--- src/rtl/cpu_pkg.sv ---
// Shared CPU definitions: datapath widths, fetch FSM states and instruction-format bits.
package cpu_pkg;
    localparam int WORD_W = 16;
    localparam int BYTE_W = 8;
    // Set in the first byte when an argument byte follows (inst[15] once assembled).
    localparam int ZERO_ARG_BIT = 7;

    typedef enum logic [1:0] {
        IDLE,
        FETCH_HI,
        FETCH_LO,
        HOLD
    } fetch_state_t;
endpackage

--- src/rtl/inst_fetch.sv ---
// Instruction fetch: assembles 1/2-byte instructions from an 8-bit memory port and
// hands them to execute over valid/ready; owns the PC and accepts redirects.
module inst_fetch
    import cpu_pkg::*;
#(
    parameter logic [WORD_W-1:0] RESET_PC = 16'h0000
) (
    input  logic              clk,
    input  logic              rst_n,
    input  logic              en,
    output logic              mem_req,
    output logic [WORD_W-1:0] mem_addr,
    input  logic [BYTE_W-1:0] mem_rdata,
    input  logic              mem_rvalid,
    input  logic              redirect,
    input  logic [WORD_W-1:0] redirect_pc,
    output logic [WORD_W-1:0] inst,
    output logic [WORD_W-1:0] inst_pc,
    output logic [1:0]        inst_bytes,
    output logic              inst_valid,
    input  logic              inst_ready,
    output logic [WORD_W-1:0] pc
);
    fetch_state_t      state;
    fetch_state_t      resume_state;
    logic              flush;
    logic [WORD_W-1:0] pc_inc;

    assign pc_inc       = pc + WORD_W'(1);
    assign resume_state = en ? FETCH_HI : IDLE;
    assign mem_req      = (state == FETCH_HI) || (state == FETCH_LO);
    assign inst_valid   = (state == HOLD);

    always_ff @(posedge clk or negedge rst_n) begin
        if (!rst_n) begin
            state      <= IDLE;
            pc         <= RESET_PC;
            flush      <= 1'b0;
            mem_addr   <= RESET_PC;
            inst       <= '0;
            inst_pc    <= '0;
            inst_bytes <= 2'd0;
        end else if (redirect) begin
            pc <= redirect_pc;
            // An in-flight request cannot be withdrawn: keep its address and drop the byte later.
            if (mem_req && !mem_rvalid) begin
                flush <= 1'b1;
            end else begin
                flush    <= 1'b0;
                mem_addr <= redirect_pc;
                state    <= resume_state;
            end
        end else begin
            case (state)
                IDLE: begin
                    if (en) state <= FETCH_HI;
                end
                FETCH_HI: begin
                    if (mem_rvalid) begin
                        if (flush) begin
                            flush    <= 1'b0;
                            mem_addr <= pc;
                            state    <= resume_state;
                        end else begin
                            inst     <= {mem_rdata, {BYTE_W{1'b0}}};
                            inst_pc  <= pc;
                            pc       <= pc_inc;
                            mem_addr <= pc_inc;
                            if (!mem_rdata[ZERO_ARG_BIT]) begin
                                inst_bytes <= 2'd1;
                                state      <= HOLD;
                            end else begin
                                state <= FETCH_LO;
                            end
                        end
                    end
                end
                FETCH_LO: begin
                    if (mem_rvalid) begin
                        if (flush) begin
                            flush    <= 1'b0;
                            mem_addr <= pc;
                            state    <= resume_state;
                        end else begin
                            inst[BYTE_W-1:0] <= mem_rdata;
                            inst_bytes       <= 2'd2;
                            pc               <= pc_inc;
                            mem_addr         <= pc_inc;
                            state            <= HOLD;
                        end
                    end
                end
                HOLD: begin
                    if (inst_ready) state <= resume_state;
                end
                default: state <= IDLE;
            endcase
        end
    end
endmodule

--- config.mk ---
export PLATFORM = asap7
export DESIGN_NAME = inst_fetch
export DESIGN_NICKNAME = d
export VERILOG_FILES = /design/src/rtl/cpu_pkg.sv /design/src/rtl/inst_fetch.sv
export SDC_FILE = /design/constraint.sdc
export NUM_CORES = 1
export LEC_CHECK = 0
export BUFFER_PORTS_ARGS = -buffer_cell BUFx3_ASAP7_75t_R
export CAP_MARGIN = 20
export CORE_MARGIN = 1.2
export CORE_UTILIZATION = 51
export CORNER = BC
export DETAILED_ROUTE_END_ITERATION = 8
export GPL_TIMING_DRIVEN = 0
export PLACE_DENSITY = 0.79
export SLEW_MARGIN = 10
export SYNTH_ARGS = -nofsm -noshare
export SYNTH_HDL_FRONTEND = slang
export SYNTH_SLANG_ARGS = --single-unit
--- constraint.sdc ---
# times in ps, capacitances in fF
create_clock -name clk -period 250 [get_ports clk]
set_input_delay 25 -clock clk [delete_from_list [all_inputs] [get_ports clk]]
set_output_delay 25 -clock clk [all_outputs]
set_load 2 [all_outputs]
==> out/qor.yml, run 1 <==
crit_type: "flip-flop to flip-flop"
comb_power_share: 0.550
htree_levels: 3
yosysSeqAreaShare: 0.4608
initial_core_util: 0.5281
final.period_utilization: 0.8852
cts_inserted_buffers: 9
clock_path_buffers: 2
use_m4: 0.02312
p_leak_nw: 38.17
cap_violations: 0
placed_cells: 639
cp_slowest_cell: "DFFASRHQNx1"
path_delay_family: "simple AND/OR/NAND/NOR gates"
power_switching_mw: 0.8767
synth_warnings: 1
drive_gt1_frac: 0.4148
synth.cell_area_um2: 56.76
clock_sinks: 69
top_usage_layer: "M2"
antenna_cells: 0
r2r_slack_ps: 29
power_frac_seq: 0.343
synth_cell_types: 38
worst_setup_path_start_kind: "flip-flop"
max_clock_freq_mhz: 4519
die_area_um2: 167.7
vias: 4447
pin_count: 98
grt_pass1_vias: 4023
cp_cell_sequence: "OR3x1 -> OR4x1 -> BUFx6f -> OR5x1 -> OA211x2 -> AOI21x1"
wl_mm: 1.289
fin_skew_ps: 3.742
power.internal_mw: 1.428
core_um2: 107.5
grt.m2_usage: 0.2188
rsz0062_at_grt: "false"
die_x_um: 12.95
grt_first_pass_wirelength_mm: 1.994
nFillCells: 594
syn_to_final_growth_pct: 30.44
ys_ff_latch: 69
nets: 637
tightest_slew_ps: 161.0
routedWlPerCell_um: 1.879
first_pass_iters: 4
power_density_nw_per_um2: 31130
dr.first_iter.drc_count: 108
grt_max_degree: 70
holdCritPathClass: "input port to async pin"
switching_share: 0.3804
whs_ps: -0.1954
setup_viol: 0
min_period_ps: 221.3
vias_per_cell: 6.483
slew_violations: 0
syn_avg_cell_area_um2: 0.1423
finalHoldViolCount: 1
end_kind: "flip-flop"
outcome: "complete, but fails checks"
wl_m3_um: 615
cp_slowest_stage_delay_ps: 62
setup_tns_ps: 0
p_clk_frac: 0.106
cp_num_buf_inv: 1
final_antenna_net_count: 0
port_buffers: 96
cts_tree: "built"
m2Wirelength_um: 473
crit_fanout: 8
dieHeight_um: 12.95
postSynth.asyncResetShare: 1.000
relSlewSlack: 0.4968
hpwl_um: 950.6
vdd_drop_max_uv: 12100
violations: "negative hold slack"
grtUsagem3: 0.1784
gr-total-overflow: 0
synthCells: 399
required_ps: 283
clock_latency_ps: 46
worstPathArrival_ps: 254
path_clk_slew_ps: 23
gp_congestion: 0.5641
stdcell_count: 686
cts_root_buffer: "BUFx2"
drc: 0
placement_rows: 38
fin_util: 0.6888
synthFlopType: "DFFASRHQNx1"
dr_wl_m4_um: 135
grt_use_total: 0.09286
ctsResizeCount: 0
-- layout make-up --
class                      instances  area [um^2]  share of cell area
inverter                          77        3.383             0.04569
multi-input combinational        227        24.55              0.3316
clock inverter                     1      0.07290           0.0009846
buffer                            25        2.624             0.03545
timing repair buffer             129        10.80              0.1459
tap                               76        2.216             0.02993
clock buffer                      13        1.210             0.01635
sequential                        69        26.16              0.3533
tie                               69        3.018             0.04076
-- placed cells by master (no fill, tap or decap), types with 9 or more instances in the layout --
master	Yosys	routed
NOR2x1	9	9
BUFx2	10	54
AND2x2	17	17
OR3x1	12	12
TIEHIx1	1	69
XNOR2x2	12	12
OA21x2	26	26
DFFASRHQNx1	69	69
BUFx6f	9	9
AO21x1	18	18
BUFx3	3	99
AOI21x1	15	15
INVx1	76	76
AND3x1	9	9
NAND2x1	31	31
OA211x2	10	10
-- worst reg2reg max path, stage by stage, from the launching register on --
cell,delay [ps]
DFFASRHQNx1,62
OR3x1,27
OR4x1,29
BUFx6f,17
OR5x1,37
OA211x2,29
AOI21x1,9
-- worst paths after layout --
check,startpoint,endpoint,cells past startpoint
hold reg to reg,mem_addr[11]$_DFFE_PN0P_,mem_addr[11]$_DFFE_PN0P_,1
max in group asynchronous,rst_n,flush$_DFFE_PN0P_,1
min in group clk,redirect_pc[4],pc[4]$_DFFE_PN0P_,4
setup / recovery,pc[5]$_DFFE_PN0P_,mem_addr[8]$_DFFE_PN0P_,6
hold / removal,rst_n,inst[14]$_DFFE_PN0P_,1
setup reg to reg,pc[5]$_DFFE_PN0P_,mem_addr[8]$_DFFE_PN0P_,6
-- what timing repair did --
item	in CTS	in global routing
hold endpoints to repair	29	16
hold buffers	21	12
setup buffers	0	0
-- cell families (layout without fill, tap and decap cells) --
family | count (synthesis) | in the layout | share of synthesized area
buffers and inverters | 102 | 245 | 0.1058
and+or+nand+nor | 111 | 111 | 0.1852
DFF | 69 | 69 | 0.4608
xor gates and xnor gates | 14 | 14 | 0.03956
AOI/OAI and AO/OA | 102 | 102 | 0.2078
other | 1 | 69 | 0.0007706
-- metal layers --
| layer | share of wire | vias up |
|---|---|---|
| M7 | 0 | - |
| M6 | 0 | 0 |
| M5 | 0.050 | 0 |
| M4 | 0.10 | 68 |
| M3 | 0.48 | 298 |
| M2 | 0.37 | 2423 |
| M1 | - | 1658 |
-- power by group through the flow --
stage	clock network, mW	registers, mW	logic (mW)
3_5_place_dp	0	0.805	1.26
5_1_grt	0.260	0.802	1.32
6_report	0.245	0.791	1.27
3_3_place_gp	0	0.801	1.25
2_1_floorplan	0	0.788	0.880
4_1_cts	0.247	0.791	1.27
-- stage by stage --
step	total power [mW]	hold slack [ps]	worst slack (ps)	cell area [um^2]
6_report	2.305	-0.1954	28.70	74.04
3_3_place_gp	2.048	38.23	34.79	70.35
3_5_place_dp	2.062	38.77	34.26	70.35
5_1_grt	2.384	0.01504	24.29	74.04
4_1_cts	2.307	0.06599	30.06	73.16
2_1_floorplan	1.669	8.097	43.71	59.73
-- synth_stat cells, types with 2 or more instances --
cell	instances	area [um^2]
XNOR2x2	12	1.925
AND5x1	3	0.3499
NOR3x1	2	0.3208
OAI21x1	8	0.9331
BUFx3	3	0.2624
AOI21x1	15	1.750
OR2x2	6	0.5249
NOR2x1	9	0.7873
AOI22x1	8	1.166
AND2x2	17	1.487
AND4x1	8	0.8165
OA21x2	26	2.654
INVx1	76	3.324
NAND2x1	31	2.712
AO22x1	8	1.050
OA33x2	3	0.4374
DFFASRHQNx1	69	26.16
AO21x1	18	1.575
OR3x1	12	1.050
OA31x2	3	0.6561
XOR2x2	2	0.3208
BUFx4	2	0.2041
BUFx2	10	0.7290
OR5x1	3	0.3499
OR4x1	7	0.7144
AND3x1	9	0.7873
BUFx6f	9	1.312
OA211x2	10	1.166
-- state kept, by name (all words and copies together) (netlist names) --
| signal | flops |
|---|---|
| pc | 16 |
| flush | 1 |
| inst | 16 |
| inst_bytes | 2 |
| mem_addr | 16 |
| inst_pc | 16 |
| state | 2 |
Power figures use the tool's default switching activity.
==> run 2, diff against run 1 <==
--- a/config.mk
+++ b/config.mk
@@ -5,7 +5,7 @@
 export SDC_FILE = /design/constraint.sdc
 export NUM_CORES = 1
 export LEC_CHECK = 0
-export BUFFER_PORTS_ARGS = -buffer_cell BUFx3_ASAP7_75t_R
+export BUFFER_PORTS_ARGS = -buffer_cell BUFx4_ASAP7_75t_R
 export CAP_MARGIN = 20
 export CORE_MARGIN = 1.2
 export CORE_UTILIZATION = 51
==> constraint.sdc (replaced) <==
# times in ps, capacitances in fF
create_clock -name clk -period 250 [get_ports clk]
set_input_delay 12.5 -clock clk [delete_from_list [all_inputs] [get_ports clk]]
set_output_delay 12.5 -clock clk [all_outputs]
set_load 2 [all_outputs]
==> run 2 against run 1 <==
  * The run still ends with negative hold slack unresolved
  * Critical path depth unchanged
  * Via count increased by 2.3%
  * Combinational power increased by 4%
  * Sequential share of layout area decreased by 1.2 points
  * Register-to-register slack got worse by 3 ps
  * Worst hold slack got worse by 3.6 ps
  * Non-clock buffer count increased by 13
  * Maximum frequency decreased by 1.4%
  * Critical path type unchanged
==> out/qor.yml, run 2 (synthesized netlist as in run 1, its figures left out) <==
drive_gt1_frac: 0.4288
gr-total-overflow: 0
die_x_um: 12.95
htree_levels: 3
die_area_um2: 167.7
path_clk_slew_ps: 26
whs_ps: -3.766
core_um2: 107.5
cts_inserted_buffers: 9
nets: 650
crit_type: "flip-flop to flip-flop"
cp_slowest_cell: "DFFASRHQNx1"
r2r_slack_ps: 26
pin_count: 98
syn_to_final_growth_pct: 35.11
cap_violations: 0
crit_fanout: 8
setup_tns_ps: 0
cts_root_buffer: "BUFx2"
power_frac_seq: 0.330
gp_congestion: 0.5620
wl_m3_um: 652
grt_max_degree: 52
seqCellArea_um2: 26.16
rr_startpoint: "pc[5]$_DFFE_PN0P_"
layout_common_cells: "BUFx4 (98), INVx1 (76), DFFASRHQNx1 (69), TIEHIx1 (69), BUFx2 (65)"
wl_mm: 1.352
reg2reg_to: "mem_addr[8]$_DFFE_PN0P_"
hpwl_um: 973.9
tightest_slew_ps: 122.1
ff2ff_path_depth: 6
dieHeight_um: 12.95
first_pass_iters: 4
nFillCells: 567
slew_violations: 0
power_switching_mw: 0.8926
outcome: "complete, but fails checks"
dr_wl_m4_um: 163
holdCritPathClass: "input port to async pin"
m2Wirelength_um: 468
required_ps: 285
final.period_utilization: 0.8973
vias: 4551
cts_tree: "built"
p_total_mw: 2.393
initial_core_util: 0.5281
violations: "negative hold slack"
finalHoldViolCount: 7
max_clock_freq_mhz: 4458
grt_use_total: 0.1010
critical_path.startpoint: "pc[5]$_DFFE_PN0P_"
placement_rows: 38
relSlewSlack: 0.6184
power.internal_mw: 1.500
p_leak_nw: 40.13
switching_share: 0.3731
final_antenna_net_count: 0
grt_first_pass_wirelength_mm: 2.143
fin_skew_ps: 3.845
p_clk_frac: 0.118
setup_viol: 0
comb_power_share: 0.552
rsz0062_at_grt: "false"
clock_path_buffers: 2
drc: 0
worstSetupEndpoint: "mem_addr[8]$_DFFE_PN0P_"
antenna_cells: 0
routedWlPerCell_um: 1.929
vias_per_cell: 6.492
layout_commonest_cell: "BUFx4"
clock_latency_ps: 48
multi_input_area_um2: 24.55
port_buffers: 96
min_period_ps: 224.3
power_density_nw_per_um2: 31200
worst_setup_path_start_kind: "flip-flop"
cp_slowest_stage_delay_ps: 63
clock_sinks: 69
end_kind: "flip-flop"
worstPathArrival_ps: 259
cp_cell_sequence: "OR3x1 -> OR4x1 -> BUFx6f -> OR5x1 -> OA211x2 -> AOI21x1"
grt_pass1_vias: 4225
vdd_drop_max_uv: 13040
dr.first_iter.drc_count: 170
-- run 2: worst min path at each step --
stage / start / slack (ps) / cells after the start / end
floorplan: rst_n / -4 / 0 / flush$_DFFE_PN0P_
global placement: mem_rdata[5] / 32 / 2 / inst[5]$_DFFE_PN0P_
detailed placement: mem_rdata[6] / 33 / 2 / inst[6]$_DFFE_PN0P_
CTS: redirect_pc[11] / 0.6 / 5 / pc[11]$_DFFE_PN0P_
global route: rst_n / -5 / 3 / inst_pc[3]$_DFFE_PN0P_
finish: rst_n / -4 / 3 / inst_pc[3]$_DFFE_PN0P_
-- run 2: power by group through the flow --
stage	registers, mW	logic (mW)	clock network, mW
3_3_place_gp	0.801	1.29	0
2_1_floorplan	0.788	0.880	0
5_1_grt	0.802	1.38	0.298
4_1_cts	0.791	1.33	0.284
6_report	0.790	1.32	0.282
3_5_place_dp	0.804	1.31	0
-- run 2: area by class of cell --
type,instances,area share
tap,76,0.02890
timing repair buffer,142,0.1715
buffer,25,0.03422
clock inverter,4,0.004563
inverter,77,0.04411
multi-input combinational,227,0.3202
tie,69,0.03935
clock buffer,12,0.01616
sequential,69,0.3411
-- run 2: stage by stage --
stage	worst slack (ps)	cells	instance area [um^2]	util
4_1_cts	28.98	697	76.40	0.7108
3_3_place_gp	34.83	639	71.75	0.6675
6_report	25.67	701	76.69	0.7135
2_1_floorplan	43.71	467	59.73	-
3_5_place_dp	33.76	639	71.75	0.6675
5_1_grt	20.71	701	76.69	0.7135
-- run 2: per-layer routing --
metal	track usage	vias up	share of wire
M3	0.1965	369	0.48
M6	0	0	0
M4	0.03241	84	0.12
M5	0.03952	0	0.050
M1	-	1686	-
M2	0.2294	2412	0.35
M7	0	-	0
-- run 2: timing repair --
action	in CTS	in global routing
resized for setup	0	0
setup buffers	0	0
hold buffers	42	4
hold endpoints to repair	112	7
-- run 2: critical path: cells and delay by family (launching register included) --
| kind | cells | cell delay (ps) |
|---|---|---|
| AOI/OAI and AO/OA | 2 | 38 |
| and+or+nand+nor | 3 | 90 |
| DFF | 1 | 63 |
| buffers and inverters | 1 | 17 |
==> run 3, diff against run 2 <==
--- a/config.mk
+++ b/config.mk
@@ -13,6 +13,7 @@
 export DETAILED_ROUTE_END_ITERATION = 8
 export GPL_TIMING_DRIVEN = 0
 export PLACE_DENSITY = 0.79
+export SETUP_SLACK_MARGIN = 40.0
 export SLEW_MARGIN = 10
 export SYNTH_ARGS = -nofsm -noshare
 export SYNTH_HDL_FRONTEND = slang
==> run 3 against run 2 <==
  * The flow now finishes without violations
  * Clock skew down 0.080 ps
  * Non-clock buffer count up 14
  * Clock power about the same
  * Die area unchanged
  * Sequential power down 1%
  * Sequential share of layout area down 0.67 points
  * Count of clock-buffer cells in the layout unchanged
  * Routed wire length up 3.0%
  * Via count up 3.0%
  * Global-route usage up 0.21 points
  * Highest routed layer unchanged
==> out/qor.yml, run 3 (synthesized netlist as in run 1, its figures left out) <==
outcome: "finished, final reports clean"
drive_gt1_frac: 0.4429
layout_commonest_cell: "BUFx4"
cts_inserted_buffers: 9
placed_area_um2: 71.75
routedWlPerCell_um: 1.948
setup_viol: 0
grt.m2_usage: 0.2334
grt_pass1_vias: 4267
r2r_slack_ps: 39
clock_latency_ps: 47
min_period_ps: 211.1
worstPathArrival_ps: 255
setup_tns_ps: 0
grt_max_degree: 52
vias: 4686
clock_path_buffers: 2
initial_core_util: 0.5281
rsz0062_at_grt: "true"
ff2ff_path_depth: 8
hpwl_um: 973.9
required_ps: 294
finalHoldViolCount: 0
cap_violations: 0
use_m4: 0.02836
antenna_cells: 0
stdcell_count: 715
clock_sinks: 69
cp_cell_sequence: "BUFx6f -> OR3x1 -> OR4x1 -> BUFx6f -> BUFx4f -> OR4x1 -> AND3x1 -> OA33x2"
stdcell_area_um2: 78.24
port_buffers: 96
fin_util: 0.7279
die_area_um2: 167.7
wl_m3_um: 659
die_x_um: 12.95
max_clock_freq_mhz: 4736
dieHeight_um: 12.95
reg2reg_to: "mem_addr[9]$_DFFE_PN0P_"
tightest_slew_ps: 99.49
cp_slowest_stage_delay_ps: 46
grt_use_total: 0.1031
rr_startpoint: "pc[4]$_DFFE_PN0P_"
placed_cells: 639
vias_per_cell: 6.554
dpl_worst_slack_ps: 33.76
cts_tree: "built"
grt_first_pass_wirelength_mm: 2.183
slew_violations: 0
crit_fanout: 5
drc: 0
path_clk_slew_ps: 26
gp_congestion: 0.5620
nFillCells: 547
end_kind: "flip-flop"
final_antenna_net_count: 0
layout_common_cells: "BUFx4 (98), INVx1 (76), DFFASRHQNx1 (69), TIEHIx1 (69), BUFx2 (63)"
dr_wl_m4_um: 165
relSlewSlack: 0.6891
top_usage_layer: "M2"
m2Wirelength_um: 484
holdCritPathClass: "input port to async pin"
dr.first_iter.drc_count: 120
crit_type: "flip-flop to flip-flop"
syn_to_final_growth_pct: 37.84
power_density_nw_per_um2: 31350
cts_root_buffer: "BUFx2"
nets: 664
critical_path.startpoint: "pc[4]$_DFFE_PN0P_"
vdd_drop_max_uv: 13140
gr-total-overflow: 0
cp_slowest_cell: "DFFASRHQNx1"
grtUsagem3: 0.1994
wl_mm: 1.393
p_leak_nw: 41.90
placement_rows: 38
worst_setup_path_start_kind: "flip-flop"
core_um2: 107.5
final.period_utilization: 0.8445
layout_setup_ws_ps: 38.87
pin_count: 98
first_pass_iters: 4
fin_skew_ps: 3.764
htree_levels: 3
run 3: changes by cell type in the layout (fill, tap and decap cells not counted), sizes merged:
cell / delta
BUF: +14
run 3: what timing repair did:
action / CTS / global route
hold buffers: 42 / 1
cloned: 0 / 1
gates resized for setup: 1 / 5
setup buffers: 7 / 9
setup endpoints to repair: 14 / 19
hold endpoints to repair: 112 / 2
pin swaps: 1 / 12
run 3: worst max path at each step:
stage,endpoint,slack (ps),cells after the start
final,mem_addr[9]$_DFFE_PN0P_,39,8
after global routing,mem_addr[8]$_DFFE_PN0P_,35,7
after CTS,mem_addr[8]$_DFFE_PN0P_,38,7
after detailed placement,mem_addr[8]$_DFFE_PN0P_,34,6
after global placement,mem_addr[8]$_DFFE_PN0P_,35,6
after floorplan,mem_addr[8]$_DFFE_PN0P_,44,6
run 3: layout make-up:
type	instances	area, um^2	area share
buffer	25	2.770	0.03541
clock buffer	12	1.239	0.01584
clock inverter	4	0.3499	0.004473
inverter	77	3.383	0.04324
multi-input combinational	227	24.61	0.3146
sequential	69	26.16	0.3343
tap	76	2.216	0.02833
tie	69	3.018	0.03858
timing repair buffer	156	14.49	0.1852
run 3: worst max-delay path: cells and delay by family (launching register included):
kind	cells	cell delay [ps]
simple gates	4	89
buf+inv	3	46
flops	1	46
compound gates	1	25
run 3: stage by stage:
stage | total power [mW] | hold WS (ps)
finish | 2.452 | 1.057
global route | 2.538 | 0.05801
CTS | 2.421 | 0.5750
detailed placement | 2.110 | 32.93
global placement | 2.093 | 32.48
floorplan | 1.669 | -4.404
run 3: power breakdown:
| part | leakage [nW] | internal [mW] | switching (mW) |
|---|---|---|---|
| sequential | 8.11 | 0.664 | 0.115 |
| clock | 1.19 | 0.122 | 0.160 |
| combinational | 32.6 | 0.757 | 0.635 |
| total | 41.9 | 1.54 | 0.910 |
run 3: layer usage:
layer	share of wire	up-vias
M1	-	1714
M2	0.35	2515
M3	0.47	369
M4	0.12	88
M5	0.060	0
M6	0	0
M7	0	-
